`src/rtl/mem_port_arbiter.sv`:
```
// ============================================================================
// Module      : mem_port_arbiter
// Description : Shares one single-port synchronous memory between instruction
//               fetch and load/store, one access at a time, with an IF
//               anti-starvation limit on LS priority.
// Revision    : 1.0 - initial release
// ============================================================================
`default_nettype none

module mem_port_arbiter #(
    parameter int ADDR_WIDTH   = 32,
    parameter int DATA_WIDTH   = 32,
    parameter int MEM_LATENCY  = 1,
    parameter int STARVE_LIMIT = 4
) (
    input  logic                    clock,
    input  logic                    reset,
    input  logic                    if_req,
    input  logic [ADDR_WIDTH-1:0]   if_addr,
    output logic                    if_ready,
    output logic [DATA_WIDTH-1:0]   if_rdata,
    input  logic                    ls_req,
    input  logic                    ls_we,
    input  logic [DATA_WIDTH/8-1:0] ls_be,
    input  logic [ADDR_WIDTH-1:0]   ls_addr,
    input  logic [DATA_WIDTH-1:0]   ls_wdata,
    output logic                    ls_ready,
    output logic [DATA_WIDTH-1:0]   ls_rdata,
    output logic                    mem_en,
    output logic [DATA_WIDTH/8-1:0] mem_we,
    output logic [ADDR_WIDTH-1:0]   mem_addr,
    output logic [DATA_WIDTH-1:0]   mem_wdata,
    input  logic [DATA_WIDTH-1:0]   mem_rdata
);

    localparam int c_LAT_W = $clog2(MEM_LATENCY + 1);
    localparam int c_STV_W = $clog2(STARVE_LIMIT + 1);
    localparam logic [c_LAT_W-1:0] c_LAT_LOAD = c_LAT_W'(MEM_LATENCY);
    localparam logic [c_STV_W-1:0] c_STV_MAX  = c_STV_W'(STARVE_LIMIT);

    typedef enum logic [0:0] {
        S_IDLE = 1'b0,
        S_WAIT = 1'b1
    } state_t;

    state_t               r_state,      w_state_nxt;
    logic                 r_owner_ls,   w_owner_nxt;
    logic [c_LAT_W-1:0]   r_lat_cnt,    w_lat_nxt;
    logic [c_STV_W-1:0]   r_starve_cnt, w_starve_nxt;

    logic w_any_req;
    logic w_grant_ls;
    logic w_done;

    assign w_any_req  = if_req | ls_req;
    assign w_grant_ls = ls_req & ~(if_req & (r_starve_cnt == c_STV_MAX));
    assign w_done     = (r_lat_cnt == c_LAT_W'(1));

    always_ff @(posedge clock) begin
        if (reset) begin
            r_state      <= S_IDLE;
            r_owner_ls   <= 1'b0;
            r_lat_cnt    <= '0;
            r_starve_cnt <= '0;
        end else begin
            r_state      <= w_state_nxt;
            r_owner_ls   <= w_owner_nxt;
            r_lat_cnt    <= w_lat_nxt;
            r_starve_cnt <= w_starve_nxt;
        end
    end

    always_comb begin
        w_state_nxt  = r_state;
        w_owner_nxt  = r_owner_ls;
        w_lat_nxt    = r_lat_cnt;
        w_starve_nxt = r_starve_cnt;
        mem_en       = 1'b0;
        mem_we       = '0;
        mem_addr     = '0;
        mem_wdata    = '0;
        if_ready     = 1'b0;
        if_rdata     = '0;
        ls_ready     = 1'b0;
        ls_rdata     = '0;

        // Outputs are gated by reset so an access in flight is dropped silently.
        if (!reset) begin
            case (r_state)
                S_IDLE: begin
                    if (w_any_req) begin
                        mem_en      = 1'b1;
                        w_owner_nxt = w_grant_ls;
                        w_lat_nxt   = c_LAT_LOAD;
                        w_state_nxt = S_WAIT;
                        if (w_grant_ls) begin
                            mem_addr  = ls_addr;
                            mem_wdata = ls_wdata;
                            if (ls_we) begin
                                mem_we = ls_be;
                            end
                            // LS can only beat a waiting IF below the limit, so no overflow.
                            w_starve_nxt = if_req ? r_starve_cnt + c_STV_W'(1) : '0;
                        end else begin
                            mem_addr     = if_addr;
                            w_starve_nxt = '0;
                        end
                    end else begin
                        w_starve_nxt = '0;
                    end
                end
                S_WAIT: begin
                    w_lat_nxt = r_lat_cnt - c_LAT_W'(1);
                    if (w_done) begin
                        w_state_nxt = S_IDLE;
                        if (r_owner_ls) begin
                            ls_ready = 1'b1;
                            ls_rdata = mem_rdata;
                        end else begin
                            if_ready = 1'b1;
                            if_rdata = mem_rdata;
                        end
                    end
                end
                default: w_state_nxt = S_IDLE;
            endcase
        end
    end

endmodule

`default_nettype wire

```
`config.mk`:
```
export PLATFORM = ihp-sg13g2
export DESIGN_NAME = mem_port_arbiter
export DESIGN_NICKNAME = d
export VERILOG_FILES = /design/src/rtl/mem_port_arbiter.sv
export SDC_FILE = /design/constraint.sdc
export NUM_CORES = 1
export LEC_CHECK = 0
export BUFFER_PORTS_ARGS = -buffer_cell sg13g2_buf_2
export CORE_MARGIN = 24
export CORE_UTILIZATION = 34
export CTS_BUF_LIST = sg13g2_buf_8
export DETAILED_ROUTE_END_ITERATION = 10
export PLACE_DENSITY_LB_ADDON = 0.3
export SYNTH_ARGS = -nofsm -noshare
export SYNTH_HDL_FRONTEND = slang
export SYNTH_SLANG_ARGS = --single-unit
```
`constraint.sdc`:
```
create_clock -name clock -period 1.8 [get_ports clock]
set_clock_uncertainty 0.1 [all_clocks]
set_input_delay 0.09 -clock clock [delete_from_list [all_inputs] [get_ports clock]]
set_output_delay 0.09 -clock clock [all_outputs]
set_load 0.03 [all_outputs]
```
==> results, run 1 <==
- The die covers 0.0182 mm2.
- In this run the tool buffered the top-level ports with 271 buffer cells.
- The all-layer global routing usage is 10.5%.
- The final layout contains 690 nets.
- The initial antenna violation count came to 0.
- The count of final setup violators is 0.
- The placement-stage cell area is 0.00505 mm2.
- The number of clock buffers inserted by TritonCTS is 3.
- During I/O placement, the number of pins put on the boundary was 272.
- Summed over all nets, the half-perimeter wirelength after detailed placement is 13900 um.
- The kind of cell adding the most delay to the critical path is buffers and inverters.
- The tree built by TritonCTS fans out to 6 sinks.
- The number of rows in the core area is 22.
- In this run the remaining antenna-violating nets after routing total 0.
- The clock latency on the worst-skew pair is 120 ps.
- The number of distinct library cell variants in the gate-level netlist after synthesis is 21.
- The type of the most critical hold path is in -> reg.
- The critical path contains buffers and inverters numbering 3 combined.
- The slowest library cell on the worst path is dfrbpq_1.
- The run finished with clean final reports.
- The number of standard cells after synthesis is 264.
- The first routing iteration left 163 violations.
- The nature of the critical path startpoint is a flop.
- Clock tree synthesis selected as its root buffer the cell buf_8.
- The power density over cell area is 142 mW/mm2.
- The worst setup path is of the reg -> out kind.
- With fillers left out, the area of the finished cells amounts to 0.00512 mm2.
- The worst path needs 1570 ps of the cycle, external delays included.
- The most used flip-flop cell after synthesis is dfrbpq_1.
- For this design the static power due to leakage is 172 nW.
- The initial cell density of the core is 35.6%.
- The relative max-transition margin is 89.6%.
- The number of warning messages in the yosys log is 1.
- No sink is reached through more buffers than the 2 on the longest clock path.
- Ranked by total cell area, the synthesized netlist is headed by and2_1, nand2_1, a21oi_1, dfrbpq_1, buf_1.
- The register area share after synthesis is 11.4%.
- Walking the worst path, the cells encountered are nor2b_2 > a21o_1 > buf_1 > buf_1 > nand2_1 > a21oi_1 > buf_2.
- After floorplanning, the core was sized to cover 0.00722 mm2.
- The flow inserted 0 tap cells.
- The setup slack of the most critical reg-to-reg path is 540 ps.
- At the end of routability-driven placement, the weighted congestion stood at 0.607.
- The dominant cell type by area after synthesis is and2_1.
- The number of max-cap violations is 0.
- The timing-limited maximum frequency is 0.638 GHz.
- The number of global-route vias before repair is 2534.
- The critical path's largest stage delay is 210 ps.
- For this run, the detailed router's first-pass iteration total came to 4.
- The hold violation count in the final report is 0.
- TritonCTS built the clock tree.
- The worst setup path is captured at an output port.
- The library cell used most frequently in the layout, excluding fill and tap cells, is buf_2.
- Cells with a size suffix above 1 make up 50.5% of the layout.
- The wire length of the first global-routing pass is 20300 um.
- The pin count of the biggest net entering global routing is 9.
- Counting flops and latches in the post-synthesis netlist gives 6.
- The area added between synthesis and finish is 99.2%.
- The routed design has 15100 um of wire.
- The post-route setup TNS is 0 ps.
- CTS built an H-tree with a depth of 1.
- The post-route DRC violation count is 0.
- The routed layout has 2585 vias.
- In this run the worst path has a maximum fanout of 8.
- The via-per-instance ratio is 4.69.
- The most used cell along the critical path is buf_1.
- The required time of the critical path is 1610 ps.
- The library cells used most frequently in the layout, excluding fill and tap cells, are buf_2, and2_1, nand2_1.
- The number of antenna diodes in the final layout is 0.
- For the worst setup path, the data arrival time is 1380 ps.
- The CTS clock-pin slew for the worst setup and hold paths is 20 ps.
- The max-fanout violation count is 0.
- After clock tree synthesis, the flow added hold-fix buffers numbering 0.
- The mapped netlist covers 0.00257 mm2.
- The floorplan step set the die height to 135 um.
- Post-CTS timing repair inserted 0 buffers for setup.
- Summed over all layers, the global routing overflow is 0.
- Of the post-synthesis cell area, the dominant cell type holds 33.9%.
- VDD sags by at most 0.00232 V.
- The die outline width is 135 um.
- For the pin with the worst max-slew slack, the measured transition is 261 ps.
- The average instance in the mapped netlist occupies 9.73 um2.
- Setup repair after global routing left no endpoint under its margin.
- After detailed routing, the average wire length per cell comes to 27.4 um.
- The final max-slew violation count is 0.
- Of the available clock period, the critical path in the final layout requires 87.1%.
- The number of gates resized after cts is 0.
metrics by stage:
stage	utilization, %	std cells	power, mW	hold slack, ps	setup WS, ps
final	70.8	551	0.726	29.3	232
after global routing	70.8	551	0.763	33.2	99.1
after CTS	70.8	551	0.726	28.3	235
after detailed placement	69.9	548	0.562	157	384
after global placement	69.9	548	0.553	152	427
after floorplan	-	269	0.380	119	692
report_power, final:
part | internal, mW | switching (mW)
clock | 0.122 | 0.0420
combinational | 0.162 | 0.206
sequential | 0.188 | 0.00484
registers in the layout, summed over array words and instances, names as in the netlist:
register and count:
r_lat_cnt 1, r_starve_cnt 3, r_owner_ls 1, r_state 1
worst paths after layout:
path,start,to,cells after the start
worst max-delay path,r_starve_cnt[2],mem_addr[2],7
worst min register to register,r_lat_cnt,r_lat_cnt,2
worst min-delay path,reset,r_starve_cnt[1],2
worst max register to register,r_starve_cnt[0],r_owner_ls,5
synth_stat cells, types with 2 or more instances:
cell / n
nor3_1: 2
dfrbpq_1: 6
buf_8: 4
a22oi_1: 2
buf_2: 5
a21oi_1: 34
nor2b_1: 5
inv_1: 5
o21ai_1: 4
buf_1: 14
nand2_1: 67
and2_1: 96
and3_1: 4
nor3_2: 3
nor2_1: 7
metal layers:
metal / routed length [um] / global-route usage (%)
Metal5: 0 / 0
Metal4: 252 / 0
Metal3: 6480 / 16.2
Metal2: 8390 / 27.1
cells by family (layout without fill, tap and decap cells):
group / Yosys count / after routing / share of synthesized area (%)
other: 1 / 6 / 0.282
flip-flops: 6 / 6 / 11.4
buffers and inverters: 28 / 310 / 10.5
AO/OA/AOI/OAI: 42 / 42 / 15.3
AND/OR/NAND/NOR: 187 / 187 / 62.5
cell type report:
| class | count | area, um2 |
|---|---|---|
| Timing Repair Buffer | 302 | 2680 |
| Fill cell | 407 | 2110 |
| Multi-Input combinational cell | 229 | 2000 |
| Sequential cell | 6 | 294 |
| Clock buffer | 3 | 70.8 |
| Tie cell | 6 | 43.5 |
| Inverter | 5 | 27.2 |
(Power assumes the default switching activity.)
==> run 2, diff against run 1 <==
- ABC_AREA: default -> 1
- CORE_UTILIZATION: 34 -> 37
==> results, run 2 <==
- The all-layer global routing usage is 10.6% (was 10.5%).
- The post-route setup TNS is 0 ps (unchanged).
- The critical path's largest stage delay is 240 ps (was 210 ps).
- The register name with the most flops is r_starve_cnt (unchanged).
- The arrival time at the worst endpoint was 1250 ps (was 1380 ps).
- The timing-limited maximum frequency is 0.696 GHz (was 0.638 GHz).
- The total I/O pin count was 272 (unchanged).
- The proportion of netlist area held by the largest area contributor was 32.8% (was 33.9%).
- The hold violation count in the final report is 0 (unchanged).
- The Metal3 wire length is 7300 um (was 6480 um).
- The half-perimeter wire length after placement is 14500 um (was 13900 um).
- Status: complete, no violations (unchanged).
- The number of global-route vias before repair is 2944 (was 2534).
- The buffer depth of the longest clock path is 2 (unchanged).
- The final period demand of the worst path is 1440 ps (was 1570 ps).
- The number of post-CTS setup repair buffers is 0 (unchanged).
- The pin count of the biggest net entering global routing is 9 (unchanged).
- The number of standard cells after synthesis was 339 (was 264).
- The number of rows in the core area was 23 (was 22).
- The post-synthesis instance area was 0.00301 mm2 (was 0.00257 mm2).
- The share of layout cells above drive strength 1 is 46.0% (was 50.5%).
- The count of vias placed by the detailed router was 2930 (was 2585).
- The tightest hold margin is 74.2 ps (was 29.3 ps).
- The wire length of the first global-routing pass is 22000 um (was 20300 um).
- The height of the chip is 138 um (was 135 um).
- The post-placement setup slack was 513 ps (was 384 ps).
- The deepest level of the CTS H-tree came to 1 (unchanged).
- The highest layer used for signal routing is Metal4 (unchanged).
- The post-layout worst setup margin is 363 ps (was 232 ps).
- The number of gates resized after cts is 0 (unchanged).
- The flip-flop cell with the highest count after synthesis was dfrbpq_1 (unchanged).
- The tap cell count is 0 (unchanged).
- The first-pass iteration count of the detailed router is 4 (unchanged).
- The type of the worst setup path is reg -> out (unchanged).
- The most instantiated library cell after synthesis is nor2_1 (was and2_1).
- The CTS clock-pin slew for the worst setup and hold paths is 20 ps (about the same).
- The number of distinct library cell variants in the gate-level netlist after synthesis was 21 (unchanged).
- The clock latency on the worst-skew pair is 120 ps (about the same).
- The post-route DRC violation count is 0 (unchanged).
- The storage element area was 294 um2 (unchanged).
- Leading post-synthesis cells by cell area: nor2_1, nand3b_1, dfrbpq_1, nand2_1, inv_1 (was and2_1, nand2_1, a21oi_1, dfrbpq_1, buf_1).
- The initial cell density of the core is 38.5% (was 35.6%).
- The count of port buffers added during placement was 271 (unchanged).
- The sort of element at the end of the critical path was an output port (unchanged).
- The static leakage is 181 nW (was 172 nW).
- The relative max-transition margin is 92.8% (was 89.6%).
- The via-per-instance ratio was 4.68 (was 4.69).
- Synth cell count leaders: nor2_1, inv_1, nand2_1 (was and2_1, nand2_1, a21oi_1).
- The wire length on Metal2 is 8200 um (was 8390 um).
- The core box area is 0.00780 mm2 (was 0.00722 mm2).
- The type of the most critical hold path is in -> reg (unchanged).
- Cells along the critical path: inv_1 > nand2_1 > nor2_1 > nor2_2 > buf_1 > buf_1 > nor2_1 > nor2_1 > buf_2 (was nor2b_2 > a21o_1 > buf_1 > buf_1 > nand2_1 > a21oi_1 > buf_2).
- The area of the die is 0.0191 mm2 (was 0.0182 mm2).
- The critical-path maximum fanout came to 8 (unchanged).
- The initial antenna violation count is 0 (unchanged).
- The CTS sink count is 6 (unchanged).
- The max-fanout violation count is 0 (unchanged).
- The dominant cell type by area after synthesis is nor2_1 (was and2_1).
- The flip-flop count of the largest register after layout is 3 (unchanged).
- The total wirelength of the detailed-routed design is 15800 um (was 15100 um).
- The measured slew at the worst slew-check pin was 180 ps (was 261 ps).
- The TritonCTS clock tree is built (unchanged).
- The count of hold buffers inserted by post-cts repair is 0 (unchanged).
- The total of flip-flops plus latches after synthesis is 6 (unchanged).
- The register area share after synthesis was 9.78% (was 11.4%).
- The count of final setup violators was 0 (unchanged).
- The most used cell along the critical path is nor2_1 (was buf_1).
- The number of diodes came to 0 (unchanged).
- The final max-slew violation count is 0 (unchanged).
- The required time of the critical path is 1610 ps (about the same).
- The number of warning messages in the yosys log is 1 (unchanged).
- The worst vdd rail ir drop was 0.00461 V (was 0.00232 V).
- The number of filler instances in the final layout is 432 (was 407).
- The number of clock buffers inserted by TritonCTS is 3 (unchanged).
- The most common cell after layout, fill and taps aside is buf_2 (unchanged).
- The die outline width is 138 um (was 135 um).
- The nature of the critical path startpoint is a flop (unchanged).
- The area of combinational cells with multiple inputs came to 0.00222 mm2 (was 0.00200 mm2).
- The final clock period utilization by the worst path was 79.8% (was 87.1%).
- The number of max-cap violations was 0 (unchanged).
- The routed length on Metal4 is 250 um (was 252 um).
- The remaining antenna violation count is 0 (unchanged).
- Unrepaired setup endpoints after global routing: false (unchanged).
- The count of routing violations after the opening detailed-route iteration is 120 (was 163).
- The total congestion overflow after global routing came to 0 (unchanged).
- The slowest library cell on the worst path is dfrbpq_1 (unchanged).
- The wire length per cell after detailed routing came to 25.2 um (was 27.4 um).
- The net count reported at finish was 765 (was 690).
- Commonest cells after routing, fill and taps aside: buf_2, nor2_1, inv_1 (was buf_2, and2_1, nand2_1).
- The power density over cell area is 140 mW/mm2 (was 142 mW/mm2).
- The final weighted congestion in routability-driven placement is 0.648 (was 0.607).
- The synthesized area per cell came to 8.87 um2 (was 9.73 um2).
- The root cell of the clock tree was buf_8 (unchanged).
- The area added between synthesis and finish was 85.2% (was 99.2%).
run 2: changes by cell type after synthesis, moves of 3 or more:
cell      before  now
a21oi_1       34    3
and2_1        96    0
and3_1         4    0
inv_1          5   47
nand2_1       67   40
nand3_1        0    3
nand3b_1       0   32
nor2_1         7  136
nor2b_1        5   23
nor2b_2        1   10
nor3_1         2    6
nor3_2         3    0
run 2: cell families (layout without fill, tap and decap cells):
family          after synthesis  after routing  share of synthesized area (%)
compound gates                7              7                           2.29
other cells                   1              6                          0.241
simple gates                255            255                           71.6
flops                         6              6                           9.78
buf+inv                      70            352                           16.1
run 2: path summary, 6_finish.rpt:
path                                      start              end  slack (ps)  depth (start not counted)
worst min register to register        r_lat_cnt        r_lat_cnt         200                          2
worst max-delay path            r_starve_cnt[0]      mem_addr[2]         360                          9
worst max register to register  r_starve_cnt[0]       r_owner_ls         860                          6
worst min-delay path                      reset  r_starve_cnt[0]          70                          4
run 2: through the flow:
| step | area (um2) | util, % | instances | power [mW] |
|---|---|---|---|---|
| 2_1_floorplan | 3040 | - | 344 | 0.433 |
| 3_3_place_gp | 5500 | 70.4 | 623 | 0.609 |
| 3_5_place_dp | 5500 | 70.4 | 623 | 0.618 |
| 4_1_cts | 5570 | 71.4 | 626 | 0.780 |
| 5_1_grt | 5570 | 71.4 | 626 | 0.823 |
| 6_report | 5570 | 71.4 | 626 | 0.779 |
run 2: per-layer routing:
layer | GRT usage [%] | vias up
Metal4 | 0 | 0
Metal5 | 0 | -
Metal2 | 25.6 | 1298
Metal1 | - | 1578
Metal3 | 17.6 | 54
run 2: where the power goes:
part / internal [mW] / switching (mW)
sequential: 0.190 / 0.00474
clock: 0.122 / 0.0383
combinational: 0.192 / 0.232
total: 0.504 / 0.275
run 2: critical path, delay by kind of cell (launching register included):
kind	cells	cell delay (ps)
flip-flops	1	240
AND/OR/NAND/NOR	5	330
buffers and inverters	4	560
run 2: area by class of cell:
class,instances,area share [%]
timing repair buffer,301,48.1
clock buffer,3,1.27
sequential,6,5.28
multi-input combinational,262,39.9
inverter,48,4.72
tie,6,0.782
==> run 3, diff against run 2 <==
- CORE_UTILIZATION: 37 -> 34
- clock period: 1.8 -> 1.4 ns (I/O delays scaled with it)
==> results, run 3 (synthesis gave the netlist of run 2 again) <==
- The wire length of the first global-routing pass is 21800 um (was 22000 um).
- The worst vdd rail ir drop is 0.00108 V (was 0.00461 V).
- The number of clock buffers inserted by TritonCTS is 3 (unchanged).
- The deepest level of the CTS H-tree is 1 (unchanged).
- The flip-flop count of the largest register after layout is 3 (unchanged).
- The sort of element at the end of the critical path is an output port (unchanged).
- The count of final setup violators came to 0 (unchanged).
- Commonest cells after routing, fill and taps aside: buf_2, nor2_1, inv_1 (unchanged).
- The all-layer global routing usage was 10.0% (was 10.6%).
- The relative max-transition margin is 93.8% (was 92.8%).
- The power after layout came to 1.02 mW (was 0.779 mW).
- The number of global-route vias before repair is 2909 (was 2944).
- The register name with the most flops is r_starve_cnt (unchanged).
- The area of combinational cells with multiple inputs is 0.00224 mm2 (was 0.00222 mm2).
- The share of layout cells above drive strength 1 is 47.3% (was 46.0%).
- The CTS sink count was 6 (unchanged).
- The final weighted congestion in routability-driven placement is 0.648 (about the same).
- The number of max-cap violations is 0 (unchanged).
- In the finished design, the share of the clock period the worst path needs comes to 94.4%.
- The remaining antenna violation count is 0 (unchanged).
- The count of hold buffers inserted by post-cts repair was 0 (unchanged).
- The number of filler instances in the final layout is 483 (was 432).
- The first-pass iteration count of the detailed router came to 4 (unchanged).
- Status: complete, no violations (unchanged).
- The critical-path maximum fanout is 8 (unchanged).
- The tightest hold margin is 50.4 ps (was 74.2 ps).
- The number of diodes is 0 (unchanged).
- The power density over cell area is 178 mW/mm2 (was 140 mW/mm2).
- The pin count of the biggest net entering global routing came to 9 (unchanged).
- The setup slack of the most critical reg-to-reg path is 450 ps (was 860 ps).
- The final period demand of the worst path is 1320 ps.
- The height of the chip came to 142 um (was 138 um).
- The storage element area came to 296 um2 (was 294 um2).
- The final max-slew violation count is 0 (unchanged).
- The root cell of the clock tree is buf_8 (unchanged).
- The clock latency on the worst-skew pair is 120 ps (about the same).
- The TritonCTS clock tree is built (unchanged).
- The CTS clock-pin slew for the worst setup and hold paths was 20 ps (about the same).
- The nature of the critical path startpoint is a flop (unchanged).
- The total wirelength of the detailed-routed design is 15900 um (was 15800 um).
- The net count reported at finish is 777 (was 765).
- The required time of the critical path was 1230 ps (was 1610 ps).
- The number of rows in the core area came to 24 (was 23).
- The static leakage came to 217 nW (was 181 nW).
- The area of the die is 0.0202 mm2 (was 0.0191 mm2).
- The wire length per cell after detailed routing is 25.0 um (was 25.2 um).
- The total congestion overflow after global routing is 0 (unchanged).
- The tap cell count came to 0 (unchanged).
- The count of routing violations after the opening detailed-route iteration is 137 (was 120).
- The post-route non-filler standard cell count was 638 (was 626).
- The count of port buffers added during placement is 271 (unchanged).
- The post-route DRC violation count is 0 (unchanged).
- The arrival time at the worst endpoint is 1150 ps (was 1250 ps).
- The max-fanout violation count is 0 (unchanged).
- The via-per-instance ratio came to 4.55 (was 4.68).
- The half-perimeter wire length after placement is 14700 um (was 14500 um).
- The hold violation count in the final report came to 0 (unchanged).
- The final core utilization is 67.6% (was 71.4%).
- The die outline width was 142 um (was 138 um).
- The core box area was 0.00849 mm2 (was 0.00780 mm2).
- The initial antenna violation count is 0 (unchanged).
- The total I/O pin count came to 272 (unchanged).
- The most common cell after layout, fill and taps aside is buf_2 (unchanged).
- The count of vias placed by the detailed router is 2903 (was 2930).
- Based on the critical path, the design can be clocked at up to 0.757 GHz.
- The buffer depth of the longest clock path is 2 (unchanged).
- The type of the worst setup path was reg -> out (unchanged).
- The area added between synthesis and finish is 91.1% (was 85.2%).
- The initial cell density of the core is 35.4% (was 38.5%).
- The measured slew at the worst slew-check pin is 156 ps (was 180 ps).
- The count of placed standard cells including taps is 628 (was 623).
- The type of the most critical hold path is in -> reg (unchanged).
- The post-route setup TNS is 0 ps (unchanged).
-- run 3: cell count changes in the layout (fill, tap and decap cells not counted), moves of 2 or more --
cell / delta
inv_1: -2
buf_4: +2
buf_1: +4
buf_8: +3
inv_2: +2
buf_2: +3
-- run 3: per-layer routing --
metal	global-route usage [%]	routed length (um)	share of wire (%)
Metal3	16.1	7300	46
Metal4	0	193	1.2
Metal5	0	2	0.013
Metal2	25.0	8430	53
-- run 3: worst paths after layout --
check	endpoint	cells past startpoint	startpoint
worst min-delay path	r_starve_cnt[0]	4	reset
worst max register to register	r_owner_ls	7	r_starve_cnt[1]
worst max-delay path	mem_addr[14]	9	r_starve_cnt[1]
worst min register to register	r_lat_cnt	2	r_lat_cnt
-- run 3: layout make-up --
class	count	share of cell area, %
Tie cell	6	0.758
Multi-Input combinational cell	262	38.9
Timing Repair Buffer	313	49.3
Sequential cell	6	5.15
Clock buffer	3	1.23
Inverter	48	4.64
-- run 3: power by group --
group / switching, mW / internal [mW]
Combinational: 0.304 / 0.264
Sequential: 0.00628 / 0.245
Clock: 0.0476 / 0.157
-- run 3: timing repair --
| action | in CTS | in global routing |
|---|---|---|
| pin swaps | 0 | 2 |
| setup endpoints to repair | 1 | 62 |
| gates cloned | 0 | 0 |
| hold endpoints to repair | 0 | 0 |
| resized for setup | 1 | 11 |
| setup buffers | 0 | 8 |
-- run 3: per-stage QoR --
| step | cell area (um2) | setup slack (ps) |
|---|---|---|
| after floorplan | 3040 | 188 |
| after global placement | 5580 | 172 |
| after detailed placement | 5580 | 105 |
| after CTS | 5660 | 0.310 |
| after global routing | 5740 | -19.1 |
| final | 5740 | 78.9 |
-- run 3: critical path: stages, from the launching register on --
cell and delay (ps):
dfrbpq_1 210, inv_1 60, nand2_1 40, nor2_1 50, nor2_2 130, buf_1 110
buf_1 160, nor2_1 60, nor2_1 80, buf_2 140
